### config.mk
export PLATFORM = ihp-sg13g2
export DESIGN_NAME = axi4_burst_master
export DESIGN_NICKNAME = d
export VERILOG_FILES = /design/src/rtl/axi4_burst_master.sv
export SDC_FILE = /design/constraint.sdc
export NUM_CORES = 1
export LEC_CHECK = 0
export ABC_AREA = 1
export ABC_CLOCK_PERIOD_IN_PS = 1350
export BUFFER_PORTS_ARGS = -buffer_cell sg13g2_buf_2
export CORE_ASPECT_RATIO = 1.1
export CORE_UTILIZATION = 40
export CTS_CLUSTER_SIZE = 4
export DETAILED_ROUTE_END_ITERATION = 10
export PLACE_DENSITY = 0.79
export SLEW_MARGIN = 10
export SYNTH_ARGS = -nofsm -noshare
export SYNTH_HDL_FRONTEND = slang
export SYNTH_SLANG_ARGS = --single-unit
### constraint.sdc
create_clock -name ACLK -period 1.35 [get_ports ACLK]
set_input_delay 0.2025 -clock ACLK [delete_from_list [all_inputs] [get_ports ACLK]]
set_output_delay 0.2025 -clock ACLK [all_outputs]
set_load 0.005 [all_outputs]
### src/rtl/axi4_burst_master.sv
// Single-ID INCR burst AXI4 master behind a valid/ready command port.
// Optional B/R watchdog is compiled in when AXI4_MASTER_TIMEOUT_EN is defined.

module axi4_burst_master #(
    parameter int unsigned DATA_WIDTH     = 32,
    parameter int unsigned ADDR_WIDTH     = 16,
    parameter int unsigned TIMEOUT_CYCLES = 256
) (
    input  logic                  ACLK,
    input  logic                  ARESET,
    input  logic                  cmd_valid,
    output logic                  cmd_ready,
    input  logic                  cmd_write,
    input  logic [ADDR_WIDTH-1:0] cmd_addr,
    input  logic [7:0]            cmd_len,
    input  logic [2:0]            cmd_size,
    input  logic                  wr_valid,
    output logic                  wr_ready,
    input  logic [DATA_WIDTH-1:0] wr_data,
    output logic                  rd_valid,
    input  logic                  rd_ready,
    output logic [DATA_WIDTH-1:0] rd_data,
    output logic                  rd_last,
    output logic                  done,
    output logic [1:0]            done_resp,
    output logic                  busy,
    output logic [ADDR_WIDTH-1:0] AWADDR,
    output logic [7:0]            AWLEN,
    output logic [2:0]            AWSIZE,
    output logic                  AWVALID,
    input  logic                  AWREADY,
    output logic [DATA_WIDTH-1:0] WDATA,
    output logic                  WLAST,
    output logic                  WVALID,
    input  logic                  WREADY,
    input  logic [1:0]            BRESP,
    input  logic                  BVALID,
    output logic                  BREADY,
    output logic [ADDR_WIDTH-1:0] ARADDR,
    output logic [7:0]            ARLEN,
    output logic [2:0]            ARSIZE,
    output logic                  ARVALID,
    input  logic                  ARREADY,
    input  logic [DATA_WIDTH-1:0] RDATA,
    input  logic [1:0]            RRESP,
    input  logic                  RLAST,
    input  logic                  RVALID,
    output logic                  RREADY
);

    typedef enum logic [2:0] {StIdle, StAw, StW, StB, StAr, StR} state_e;

    state_e                  state_q, state_d;
    logic [ADDR_WIDTH-1:0]   addr_q;
    logic [7:0]              len_q;
    logic [2:0]              size_q;
    logic [7:0]              beat_cnt_q;
    logic [1:0]              err_q;
    logic [1:0]              err_beat;
    logic                    done_q;
    logic [1:0]              done_resp_q;
    logic                    cmd_hs, w_hs, b_hs, r_hs;
    logic                    last_beat;
    logic                    timeout;

    assign cmd_hs    = (state_q == StIdle) && cmd_valid;
    assign w_hs      = WVALID && WREADY;
    assign b_hs      = BREADY && BVALID;
    assign r_hs      = RVALID && RREADY;
    assign last_beat = (beat_cnt_q == len_q);

`ifdef AXI4_MASTER_TIMEOUT_EN
    logic [15:0] wd_q;
    logic        waiting;

    assign waiting = (state_q == StB) || (state_q == StR);
    assign timeout = waiting && (wd_q == 16'(TIMEOUT_CYCLES - 1));

    always_ff @(posedge ACLK) begin
        if (ARESET || !waiting || b_hs || r_hs) begin
            wd_q <= '0;
        end else begin
            wd_q <= wd_q + 16'd1;
        end
    end
`else
    logic unused_timeout_cfg;
    assign timeout            = 1'b0;
    assign unused_timeout_cfg = (TIMEOUT_CYCLES != 0);
`endif

    // Running worst response including the beat being accepted now.
    always_comb begin
        err_beat = (RRESP > err_q) ? RRESP : err_q;
        if (RLAST != last_beat) begin
            err_beat = 2'b10;
        end
    end

    always_ff @(posedge ACLK) begin
        if (ARESET) begin
            state_q <= StIdle;
        end else begin
            state_q <= state_d;
        end
    end

    always_comb begin
        state_d = state_q;
        unique case (state_q)
            StIdle: if (cmd_valid) state_d = cmd_write ? StAw : StAr;
            StAw:   if (AWREADY) state_d = StW;
            StW:    if (w_hs && last_beat) state_d = StB;
            StB:    if (b_hs || timeout) state_d = StIdle;
            StAr:   if (ARREADY) state_d = StR;
            StR:    if ((r_hs && last_beat) || timeout) state_d = StIdle;
            default: state_d = StIdle;
        endcase
    end

    always_comb begin
        cmd_ready = 1'b0;
        AWVALID   = 1'b0;
        ARVALID   = 1'b0;
        WVALID    = 1'b0;
        wr_ready  = 1'b0;
        WDATA     = '0;
        WLAST     = 1'b0;
        BREADY    = 1'b0;
        rd_valid  = 1'b0;
        RREADY    = 1'b0;
        rd_data   = '0;
        rd_last   = 1'b0;
        unique case (state_q)
            StIdle: cmd_ready = 1'b1;
            StAw:   AWVALID = 1'b1;
            StW: begin
                WVALID   = wr_valid;
                wr_ready = WREADY;
                WDATA    = wr_data;
                WLAST    = last_beat;
            end
            StB:    BREADY = !timeout;
            StAr:   ARVALID = 1'b1;
            StR: begin
                rd_valid = RVALID;
                RREADY   = rd_ready && !timeout;
                rd_data  = RDATA;
                rd_last  = last_beat;
            end
            default: ;
        endcase
    end

    assign AWADDR    = addr_q;
    assign AWLEN     = len_q;
    assign AWSIZE    = size_q;
    assign ARADDR    = addr_q;
    assign ARLEN     = len_q;
    assign ARSIZE    = size_q;
    assign busy      = (state_q != StIdle);
    assign done      = done_q;
    assign done_resp = done_resp_q;

    always_ff @(posedge ACLK) begin
        if (ARESET) begin
            addr_q      <= '0;
            len_q       <= '0;
            size_q      <= '0;
            beat_cnt_q  <= '0;
            err_q       <= '0;
            done_q      <= 1'b0;
            done_resp_q <= '0;
        end else begin
            done_q <= 1'b0;
            if (cmd_hs) begin
                addr_q     <= cmd_addr;
                len_q      <= cmd_len;
                size_q     <= cmd_size;
                beat_cnt_q <= '0;
                err_q      <= '0;
            end
            if (w_hs || r_hs) begin
                beat_cnt_q <= beat_cnt_q + 8'd1;
            end
            if (r_hs) begin
                err_q <= err_beat;
            end
            if (b_hs) begin
                done_q      <= 1'b1;
                done_resp_q <= BRESP;
            end
            if (r_hs && last_beat) begin
                done_q      <= 1'b1;
                done_resp_q <= err_beat;
            end
            if (timeout) begin
                done_q      <= 1'b1;
                done_resp_q <= 2'b11;
            end
        end
    end

endmodule

==> results.sh, run 1 <==
export IMPL_switching_power_mw=1.37
export IMPL_swShare=0.295
export IMPL_grt_pass1_vias=3132
export IMPL_crit_chain="inv_2 -> nand3_1 -> buf_2 -> buf_4 -> buf_8 -> nor2b_1 -> buf_2"
export IMPL_wl_um=16200
export IMPL_yosys_warnings=1
export IMPL_gr_usage_all_layers=0.0984
export IMPL_die_area_mm2=0.0211
export IMPL_cp_end_kind="primary output"
export IMPL_start_kind="flop"
export IMPL_rows=30
export IMPL_crit_end="WDATA[5]"
export IMPL_path_max_fanout=8
export IMPL_status="finished, final reports clean"
export IMPL_power_frac_comb=0.397
export IMPL_power_frac_seq=0.485
export IMPL_worstSkewPairLatency_ns=0.23
export IMPL_ant_nets=0
export IMPL_slew_headroom=0.897
export IMPL_diodes=0
export IMPL_crit_type="reg -> out"
export IMPL_drt_first_pass_iters=4
export IMPL_startpoint="state_q[2]"
export IMPL_io_pins=239
export IMPL_rsz0062_at_grt="yes"
export IMPL_hold_violations=0
export IMPL_placedInstanceArea_mm2=0.00729
export IMPL_wirelength_metal2_um=7150
export IMPL_grt_max_degree=9
export IMPL_synthDistinctLibCells=27
export IMPL_drv_fanout=0
export IMPL_cts_buffer_depth=2
export IMPL_die_x_um=140
export IMPL_drv_slew=0
export IMPL_initialDrtViolationCount=173
export IMPL_path_clk_slew_ns=0.05
export IMPL_skew_ns=0.00314
export IMPL_die_y_um=151
export IMPL_cts_root_buf="buf_4"
export IMPL_slowest_delay_ns=0.22
export IMPL_nets=773
export IMPL_max_freq_ghz=0.778
export IMPL_final_cell_mix="buf_2, nor2b_1, inv_1, tiehi"
export IMPL_post_drt_wl_per_cell_um=24.2
export IMPL_hp_class="in -> reg"
export IMPL_synthesis_area_mm2=0.00486
export IMPL_wl_metal4_um=321
export IMPL_tightest_slew_ns=0.259
export IMPL_maxCapViolCount=0
export IMPL_cts_buffers=9
export IMPL_start_util=0.410
export IMPL_hpwl_um=14000
export IMPL_antenna_found_initial=0
export IMPL_port_buffers=238
export IMPL_vias=3187
export IMPL_yosysSeqAreaShare=0.433
export IMPL_clkSinkCount=43
export IMPL_syn_area_per_cell_um2=13.0
export IMPL_drive_gt1_frac=0.459
export IMPL_holdPathStages=3
export IMPL_ir_drop_uv=11200
export IMPL_reg2reg_depth=10
export IMPL_syn_inst=375
export IMPL_r2r_start="state_q[1]"
export IMPL_power_internal_mw=3.27
export IMPL_metal3_length_um=8740
export IMPL_cts_max_level=3
export IMPL_overflow=0
export IMPL_fin_crit_sh=0.952
export IMPL_cp_arrival_ns=1.08
export IMPL_crit_slowest_cell="dfrbpq_2"
export IMPL_layout_commonest_cell="buf_2"
export IMPL_area_growth_pct=58.7
export IMPL_viasPerCell=4.76
export IMPL_finalSetupViolCount=0
export IMPL_synth_seq_cells=43
export IMPL_r2r_setup_slack_ns=0.11
export IMPL_ctsHoldBuffers=0
export IMPL_powerDensity_mw_per_mm2=601
export IMPL_fin_util=0.650
export IMPL_drc=0
export IMPL_r2r_end="beat_cnt_q[5]"
export IMPL_min_period_ns=1.29
export IMPL_cts_tree="done"
export IMPL_core_mm2=0.0119
export IMPL_gp_congestion=0.589
export IMPL_critPathMostFrequentCell="buf_2"
export IMPL_fin_area_mm2=0.00771
export IMPL_grt_pass1_wl_um=22500
export IMPL_taps=0
export IMPL_p_leak_nw=310
export IMPL_clkPwrFrac=0.118
export IMPL_crit_required_ns=1.15
metrics by stage:
step / setup TNS (ns) / power (mW) / cells / worst slack, ns / hold WS, ns
after global placement: 0 / 3.89 / 642 / 0.123 / 0.294
after CTS: 0 / 4.51 / 658 / 0.000205 / 0.121
final: 0 / 4.64 / 669 / 0.0649 / 0.134
after global routing: -0.0926 / 4.91 / 669 / -0.0314 / 0.111
after floorplan: 0 / 3.05 / 417 / 0.195 / 0.279
after detailed placement: 0 / 3.93 / 642 / 0.0529 / 0.297
timing repair:
| action | CTS | global route |
|---|---|---|
| resized for setup | 15 | 37 |
| pin swaps | 1 | 9 |
| setup buffers | 2 | 11 |
| setup endpoints to repair | 42 | 65 |
worst min-delay path by stage:
| stage | start | to | slack [ns] |
|---|---|---|---|
| after floorplan | beat_cnt_q[7] | beat_cnt_q[7] | 0.28 |
| after global placement | beat_cnt_q[4] | beat_cnt_q[4] | 0.29 |
| after detailed placement | done_resp[1] | done_resp[1] | 0.30 |
| after CTS | cmd_len[7] | ARLEN[7] | 0.12 |
| after global routing | cmd_len[7] | ARLEN[7] | 0.11 |
| final | cmd_len[2] | ARLEN[2] | 0.13 |
metal layers:
metal | up-vias | part of all wire | GRT usage
Metal1 | 1723 | - | -
Metal2 | 1401 | 0.44 | 0.214
Metal5 | - | 0 | 0
Metal3 | 63 | 0.54 | 0.181
Metal4 | 0 | 0.020 | 0.00182
cell families after synthesis:
family	after synthesis	share of synthesized area
buffers and inverters	98	0.131
other	1	0.00149
and+or+nand+nor	144	0.255
AOI/OAI and AO/OA	79	0.149
DFF	43	0.433
xor gates and xnor gates	10	0.0299
critical path, delay by kind of cell (launching register included):
family | cells | cell delay (ns)
DFF | 1 | 0.22
buffers and inverters | 5 | 0.46
and+or+nand+nor | 2 | 0.18
final cells by class:
class	count	area [um^2]
timing repair buffer	283	2630
fill	646	4150
sequential	43	2130
tie	43	312
clock inverter	5	27.2
clock buffer	9	131
multi-input combinational	233	2180
inverter	53	298
Yosys cell counts:
cell       n  area (um^2)
nor3_1     6         54.4
nand4_1    2         21.8
dfrbpq_1  43         2110
xor2_1     1         14.5
a21oi_2    1         14.5
nor4_1     1         10.9
nand3_1    8         72.6
nand3b_1   1         12.7
nor2_2     3         32.7
inv_2      2         14.5
and2_1     1         9.07
or2_1      1         9.07
and3_1     1         12.7
buf_2      5         45.4
nand2b_1   4         36.3
buf_1     39          283
o21ai_1   38          345
nor2_1    27          196
a21oi_1   38          345
nand2_1   23          167
nor3_2     1         16.3
a22oi_1    2         21.7
buf_4      1         14.5
xnor2_1    9          131
tiehi      1         7.26
inv_1     51          278
nor2b_1   65          590
power groups by stage:
stage	Clock [mW]	Sequential, mW	Combinational (mW)
after floorplan	0	2.21	0.833
after global placement	0	2.24	1.65
after detailed placement	0	2.25	1.68
after CTS	0.569	2.23	1.71
after global routing	0.623	2.28	2.01
final	0.549	2.25	1.84
flip-flops by register name, indices dropped and copies added (netlist names):
signal and count:
ARADDR 16, ARLEN 8, ARSIZE 3, beat_cnt_q 8, done 1, done_resp 2
err_q 2, state_q 3
(Power assumes the default switching activity.)
==> run 2: changes to the inputs <==
--- a/config.mk
+++ b/config.mk
@@ -6,12 +6,13 @@
 export NUM_CORES = 1
 export LEC_CHECK = 0
 export ABC_AREA = 1
-export ABC_CLOCK_PERIOD_IN_PS = 1350
+export ABC_CLOCK_PERIOD_IN_PS = 1500
 export BUFFER_PORTS_ARGS = -buffer_cell sg13g2_buf_2
 export CORE_ASPECT_RATIO = 1.1
 export CORE_UTILIZATION = 40
 export CTS_CLUSTER_SIZE = 4
 export DETAILED_ROUTE_END_ITERATION = 10
+export MAX_ROUTING_LAYER = Metal4
 export PLACE_DENSITY = 0.79
 export SLEW_MARGIN = 10
 export SYNTH_ARGS = -nofsm -noshare
==> constraint.sdc (replaced) <==
create_clock -name ACLK -period 1.5 [get_ports ACLK]
set_input_delay 0.225 -clock ACLK [delete_from_list [all_inputs] [get_ports ACLK]]
set_output_delay 0.225 -clock ACLK [all_outputs]
set_load 0.005 [all_outputs]
==> results.sh, run 2 (synthesis results as in run 1) <==
export IMPL_drv_slew=0
export IMPL_cp_arrival_ns=1.17
export IMPL_fin_util=0.629
export IMPL_finalPower_mw=4.03
export IMPL_power_frac_comb=0.379
export IMPL_clkSinkCount=43
export IMPL_ir_drop_uv=9170
export IMPL_gr_usage_all_layers=0.138
export IMPL_grt_pass1_vias=3151
export IMPL_io_pins=239
export IMPL_startpoint="state_q[1]"
export IMPL_die_x_um=140
export IMPL_cts_buffer_depth=2
export IMPL_rows=30
export IMPL_fin_ws_ns=0.110
export IMPL_swShare=0.300
export IMPL_maxCapViolCount=0
export IMPL_fin_crit_sh=0.927
export IMPL_powerDensity_mw_per_mm2=540
export IMPL_layout_commonest_cell="buf_2"
export IMPL_drc=0
export IMPL_crit_type="reg -> out"
export IMPL_die_y_um=151
export IMPL_max_freq_ghz=0.719
export IMPL_gp_congestion=0.751
export IMPL_hp_class="in -> reg"
export IMPL_start_kind="flop"
export IMPL_pre_cts_ws_ns=0.157
export IMPL_power_internal_mw=2.82
export IMPL_final_cell_mix="buf_2, nor2b_1, inv_1, tiehi, dfrbpq_1"
export IMPL_area_growth_pct=53.5
export IMPL_cts_max_level=3
export IMPL_worstSkewPairLatency_ns=0.22
export IMPL_taps=0
export IMPL_initialDrtViolationCount=153
export IMPL_hpwl_um=14000
export IMPL_overflow=0
export IMPL_power_frac_seq=0.497
export IMPL_drt_first_pass_iters=4
export IMPL_grt_max_degree=9
export IMPL_cts_buffers=9
export IMPL_grt_pass1_wl_um=22700
export IMPL_path_clk_slew_ns=0.05
export IMPL_dp_cells=644
export IMPL_instances_no_fill=659
export IMPL_cts_root_buf="buf_4"
export IMPL_post_drt_wl_per_cell_um=24.0
export IMPL_status="finished, final reports clean"
export IMPL_core_mm2=0.0119
export IMPL_ant_nets=0
export IMPL_p_leak_nw=313
export IMPL_path_max_fanout=8
export IMPL_slew_headroom=0.902
export IMPL_drive_gt1_frac=0.410
export IMPL_switching_power_mw=1.21
export IMPL_die_area_mm2=0.0211
export IMPL_r2r_start="state_q[1]"
export IMPL_viasPerCell=4.72
export IMPL_fillers=690
export IMPL_drv_fanout=0
export IMPL_clkPwrFrac=0.124
export IMPL_largest_register_ffs=16
export IMPL_reg2reg_depth=10
export IMPL_start_util=0.410
export IMPL_antenna_found_initial=0
export IMPL_finalSetupViolCount=0
export IMPL_r2r_end="ARSIZE[1]"
export IMPL_tightest_slew_ns=0.246
export IMPL_min_period_ns=1.39
export IMPL_nets=763
export IMPL_hold_violations=0
export IMPL_cp_end_kind="primary output"
export IMPL_wl_um=15800
export IMPL_crit_required_ns=1.27
export IMPL_cts_tree="done"
export IMPL_diodes=0
export IMPL_port_buffers=238
export IMPL_r2r_setup_slack_ns=0.18
export IMPL_crit_end="rd_data[6]"
export IMPL_vias=3109
export IMPL_hold_start="cmd_addr[15]"
export IMPL_skew_ns=0.00431
run 2: changes by cell type in the layout (fill, tap and decap cells not counted), moves of 3 or more:
cell,previous run,this run
dfrbpq_1,29,42
dfrbpq_2,14,1
nor2b_1,58,65
nor2b_2,7,0
buf_4,15,9
nand2_1,18,23
nand2_2,5,0
buf_8,5,2
run 2: layout make-up:
cell class / instances / area, um^2 / area share
Timing Repair Buffer: 273 / 2460 / 0.330
Sequential cell: 43 / 2110 / 0.283
Tie cell: 43 / 312 / 0.0418
Clock buffer: 9 / 131 / 0.0175
Multi-Input combinational cell: 233 / 2130 / 0.285
Inverter: 53 / 292 / 0.0392
Clock inverter: 5 / 27.2 / 0.00365
run 2: worst min-delay path by stage:
stage                          to  slack [ns]  cells past startpoint
finish                 ARADDR[15]        0.16                      3
global route            ARADDR[4]        0.12                      3
CTS                      ARLEN[7]        0.15                      3
detailed placement   done_resp[0]        0.29                      2
global placement    beat_cnt_q[7]        0.29                      1
floorplan           beat_cnt_q[7]        0.28                      1
run 2: repair_timing:
action	4_1_cts	5_1_grt
hold buffers	0	0
setup buffers	1	0
gates resized for setup	0	8
setup endpoints to repair	4	29
run 2: routing by layer:
layer	GRT usage	wire length, um
Metal3	0.184	8710
Metal4	0.00273	234
Metal5	-	0
Metal2	0.212	6840
run 2: worst max-delay path, stage by stage, from the launching register on:
cell,delay [ns]
dfrbpq_1,0.22
nand3b_1,0.15
buf_1,0.11
buf_1,0.14
buf_2,0.13
nor2b_1,0.09
buf_2,0.10
run 2: power groups by stage:
stage / logic, mW / registers, mW / clock network (mW)
floorplan: 0.750 / 1.99 / 0
global placement: 1.46 / 2.02 / 0
detailed placement: 1.50 / 2.03 / 0
CTS: 1.51 / 2.01 / 0.521
global route: 1.68 / 2.03 / 0.572
finish: 1.53 / 2.00 / 0.499
run 2: metrics by stage:
step	TNS, ns	cell area (um^2)	hold slack, ns
detailed placement	0	7270	0.292
global route	-0.0523	7460	0.124
CTS	0	7440	0.146
global placement	0	7270	0.293
finish	0	7460	0.158
floorplan	0	5170	0.279
==> run 3: changes to the inputs <==
--- a/config.mk
+++ b/config.mk
@@ -6,14 +6,16 @@
 export NUM_CORES = 1
 export LEC_CHECK = 0
 export ABC_AREA = 1
-export ABC_CLOCK_PERIOD_IN_PS = 1500
+export ABC_CLOCK_PERIOD_IN_PS = 1600
 export BUFFER_PORTS_ARGS = -buffer_cell sg13g2_buf_2
+export CELL_PAD_IN_SITES_DETAIL_PLACEMENT = 2
+export CELL_PAD_IN_SITES_GLOBAL_PLACEMENT = 2
 export CORE_ASPECT_RATIO = 1.1
-export CORE_UTILIZATION = 40
+export CORE_UTILIZATION = 24
 export CTS_CLUSTER_SIZE = 4
 export DETAILED_ROUTE_END_ITERATION = 10
 export MAX_ROUTING_LAYER = Metal4
-export PLACE_DENSITY = 0.79
+export PLACE_DENSITY_LB_ADDON = 0.1
 export SLEW_MARGIN = 10
 export SYNTH_ARGS = -nofsm -noshare
 export SYNTH_HDL_FRONTEND = slang
==> constraint.sdc (replaced) <==
create_clock -name ACLK -period 1.6 [get_ports ACLK]
set_input_delay 0.24 -clock ACLK [delete_from_list [all_inputs] [get_ports ACLK]]
set_output_delay 0.24 -clock ACLK [all_outputs]
set_load 0.005 [all_outputs]
==> results.sh, run 3 (synthesis results as in run 1) <==
export IMPL_gp_congestion=0.747
export IMPL_ant_nets=0
export IMPL_slew_headroom=0.900
export IMPL_drc=0
export IMPL_hold_start="cmd_addr[14]"
export IMPL_tightest_slew_ns=0.252
export IMPL_taps=0
export IMPL_final_cell_mix="buf_2, nor2b_1, inv_1, dfrbpq_1, tiehi"
export IMPL_instances_no_fill=657
export IMPL_pre_cts_ws_ns=0.178
export IMPL_start_util=0.244
export IMPL_r2r_setup_slack_ns=0.23
export IMPL_drt_first_pass_iters=4
export IMPL_grt_pass1_vias=3506
export IMPL_largest_register_ffs=16
export IMPL_powerDensity_mw_per_mm2=538
export IMPL_cts_buffers=9
export IMPL_port_buffers=238
export IMPL_post_drt_wl_per_cell_um=27.1
export IMPL_dp_cells=642
export IMPL_cts_max_level=3
export IMPL_layout_commonest_cell="buf_2"
export IMPL_fin_crit_sh=0.917
export IMPL_skew_ns=0.00275
export IMPL_wl_um=17800
export IMPL_top_layer_used="Metal4"
export IMPL_p_leak_nw=791
export IMPL_cts_root_buf="buf_8"
export IMPL_status="finished, final reports clean"
export IMPL_die_x_um=171
export IMPL_power_frac_seq=0.467
export IMPL_cp_arrival_ns=1.23
export IMPL_diodes=0
export IMPL_crit_type="reg -> out"
export IMPL_wirelength_metal2_um=8730
export IMPL_clkSinkCount=43
export IMPL_whs_ns=0.229
export IMPL_clkPwrFrac=0.176
export IMPL_hpwl_um=15700
export IMPL_swShare=0.291
export IMPL_die_y_um=184
export IMPL_path_max_fanout=8
export IMPL_start_kind="flop"
export IMPL_drive_gt1_frac=0.402
export IMPL_viasPerCell=4.71
export IMPL_cts_tree="done"
export IMPL_max_freq_ghz=0.682
export IMPL_metal3_length_um=9060
export IMPL_drv_slew=0
export IMPL_switching_power_mw=1.18
export IMPL_power_internal_mw=2.87
export IMPL_crit_required_ns=1.36
export IMPL_maxCapViolCount=0
export IMPL_area_growth_pct=54.8
export IMPL_initialDrtViolationCount=106
export IMPL_r2r_end="ARADDR[11]"
export IMPL_cp_end_kind="primary output"
export IMPL_ir_drop_uv=6050
export IMPL_power_frac_comb=0.357
export IMPL_hold_violations=0
export IMPL_antenna_found_initial=0
export IMPL_whs_endpoint="ARADDR[14]"
export IMPL_hp_class="in -> reg"
export IMPL_grt_max_degree=9
export IMPL_gr_usage_all_layers=0.101
export IMPL_rows=39
export IMPL_finalSetupViolCount=0
export IMPL_io_pins=239
export IMPL_core_mm2=0.0200
export IMPL_wl_metal4_um=17
export IMPL_reg2reg_depth=9
export IMPL_overflow=0
export IMPL_holdPathStages=3
export IMPL_path_clk_slew_ns=0.03
export IMPL_vias=3097
export IMPL_drv_fanout=0
export IMPL_r2r_start="state_q[1]"
export IMPL_grt_pass1_wl_um=25700
export IMPL_cts_buffer_depth=2
export IMPL_die_area_mm2=0.0315
export IMPL_nets=761
export IMPL_fin_ws_ns=0.134
export IMPL_worstSkewPairLatency_ns=0.17
export IMPL_min_period_ns=1.47
## run 3: cell count changes in the layout (fill, tap and decap cells not counted)
cell	delta
buf_4	-6
buf_2	-5
dfrbpq_1	+1
nor3_1	+1
nor2_2	-2
nor2_1	+2
dfrbpq_2	-1
nor3_2	-1
buf_8	+9
## run 3: power by group through the flow
stage                     sequential [mW]  clock, mW  combinational (mW)
after floorplan                      1.87          0               0.703
after global placement               1.90          0                1.42
after detailed placement             1.91          0                1.46
after CTS                            1.90      0.739                1.47
after global routing                 1.92      0.779                1.61
final                                1.89      0.712                1.44
## run 3: what timing repair did
item,4_1_cts,5_1_grt
setup buffers,0,1
resized for setup,0,2
hold buffers,0,0
setup endpoints to repair,0,13
## run 3: area by class of cell
class	instances	area [um^2]
clock buffers	9	212
clock inverters	5	27.2
fillers	1476	12400
inverters	53	292
multi-input cells	233	2110
flip-flops and latches	43	2110
tie cells	43	312
repair buffers	271	2460
## run 3: worst max-delay path by stage
stage	start	to	slack, ns	cells past startpoint
floorplan	state_q[1]	state_q[0]	0.45	10
global placement	state_q[2]	state_q[0]	0.18	9
detailed placement	state_q[2]	state_q[1]	0.18	9
CTS	state_q[2]	rd_data[11]	0.08	6
global route	state_q[1]	rd_data[0]	-0.01	7
finish	state_q[1]	rd_data[11]	0.13	7
## run 3: worst max-delay path, cell delays in order (launching register included)
cell and delay [ns]:
dfrbpq_1 0.24, nand3b_1 0.11, buf_4 0.10, buf_1 0.11, buf_1 0.15, buf_1 0.19, nor2b_1 0.07, buf_2 0.08
## run 3: layer usage
metal,track usage,up-vias
Metal1,-,1704
Metal2,0.168,1389
Metal3,0.128,4
Metal4,0,0
Metal5,-,-
## run 3: per-stage QoR
stage                     area (um^2)   util  total power [mW]  TNS [ns]
after global placement           7270  0.364              3.32         0
after floorplan                  5170      -              2.57         0
after global routing             7520  0.377              4.31   -0.0524
after detailed placement         7270  0.364              3.37         0
final                            7520  0.377              4.05         0
after CTS                        7510  0.376              4.10         0
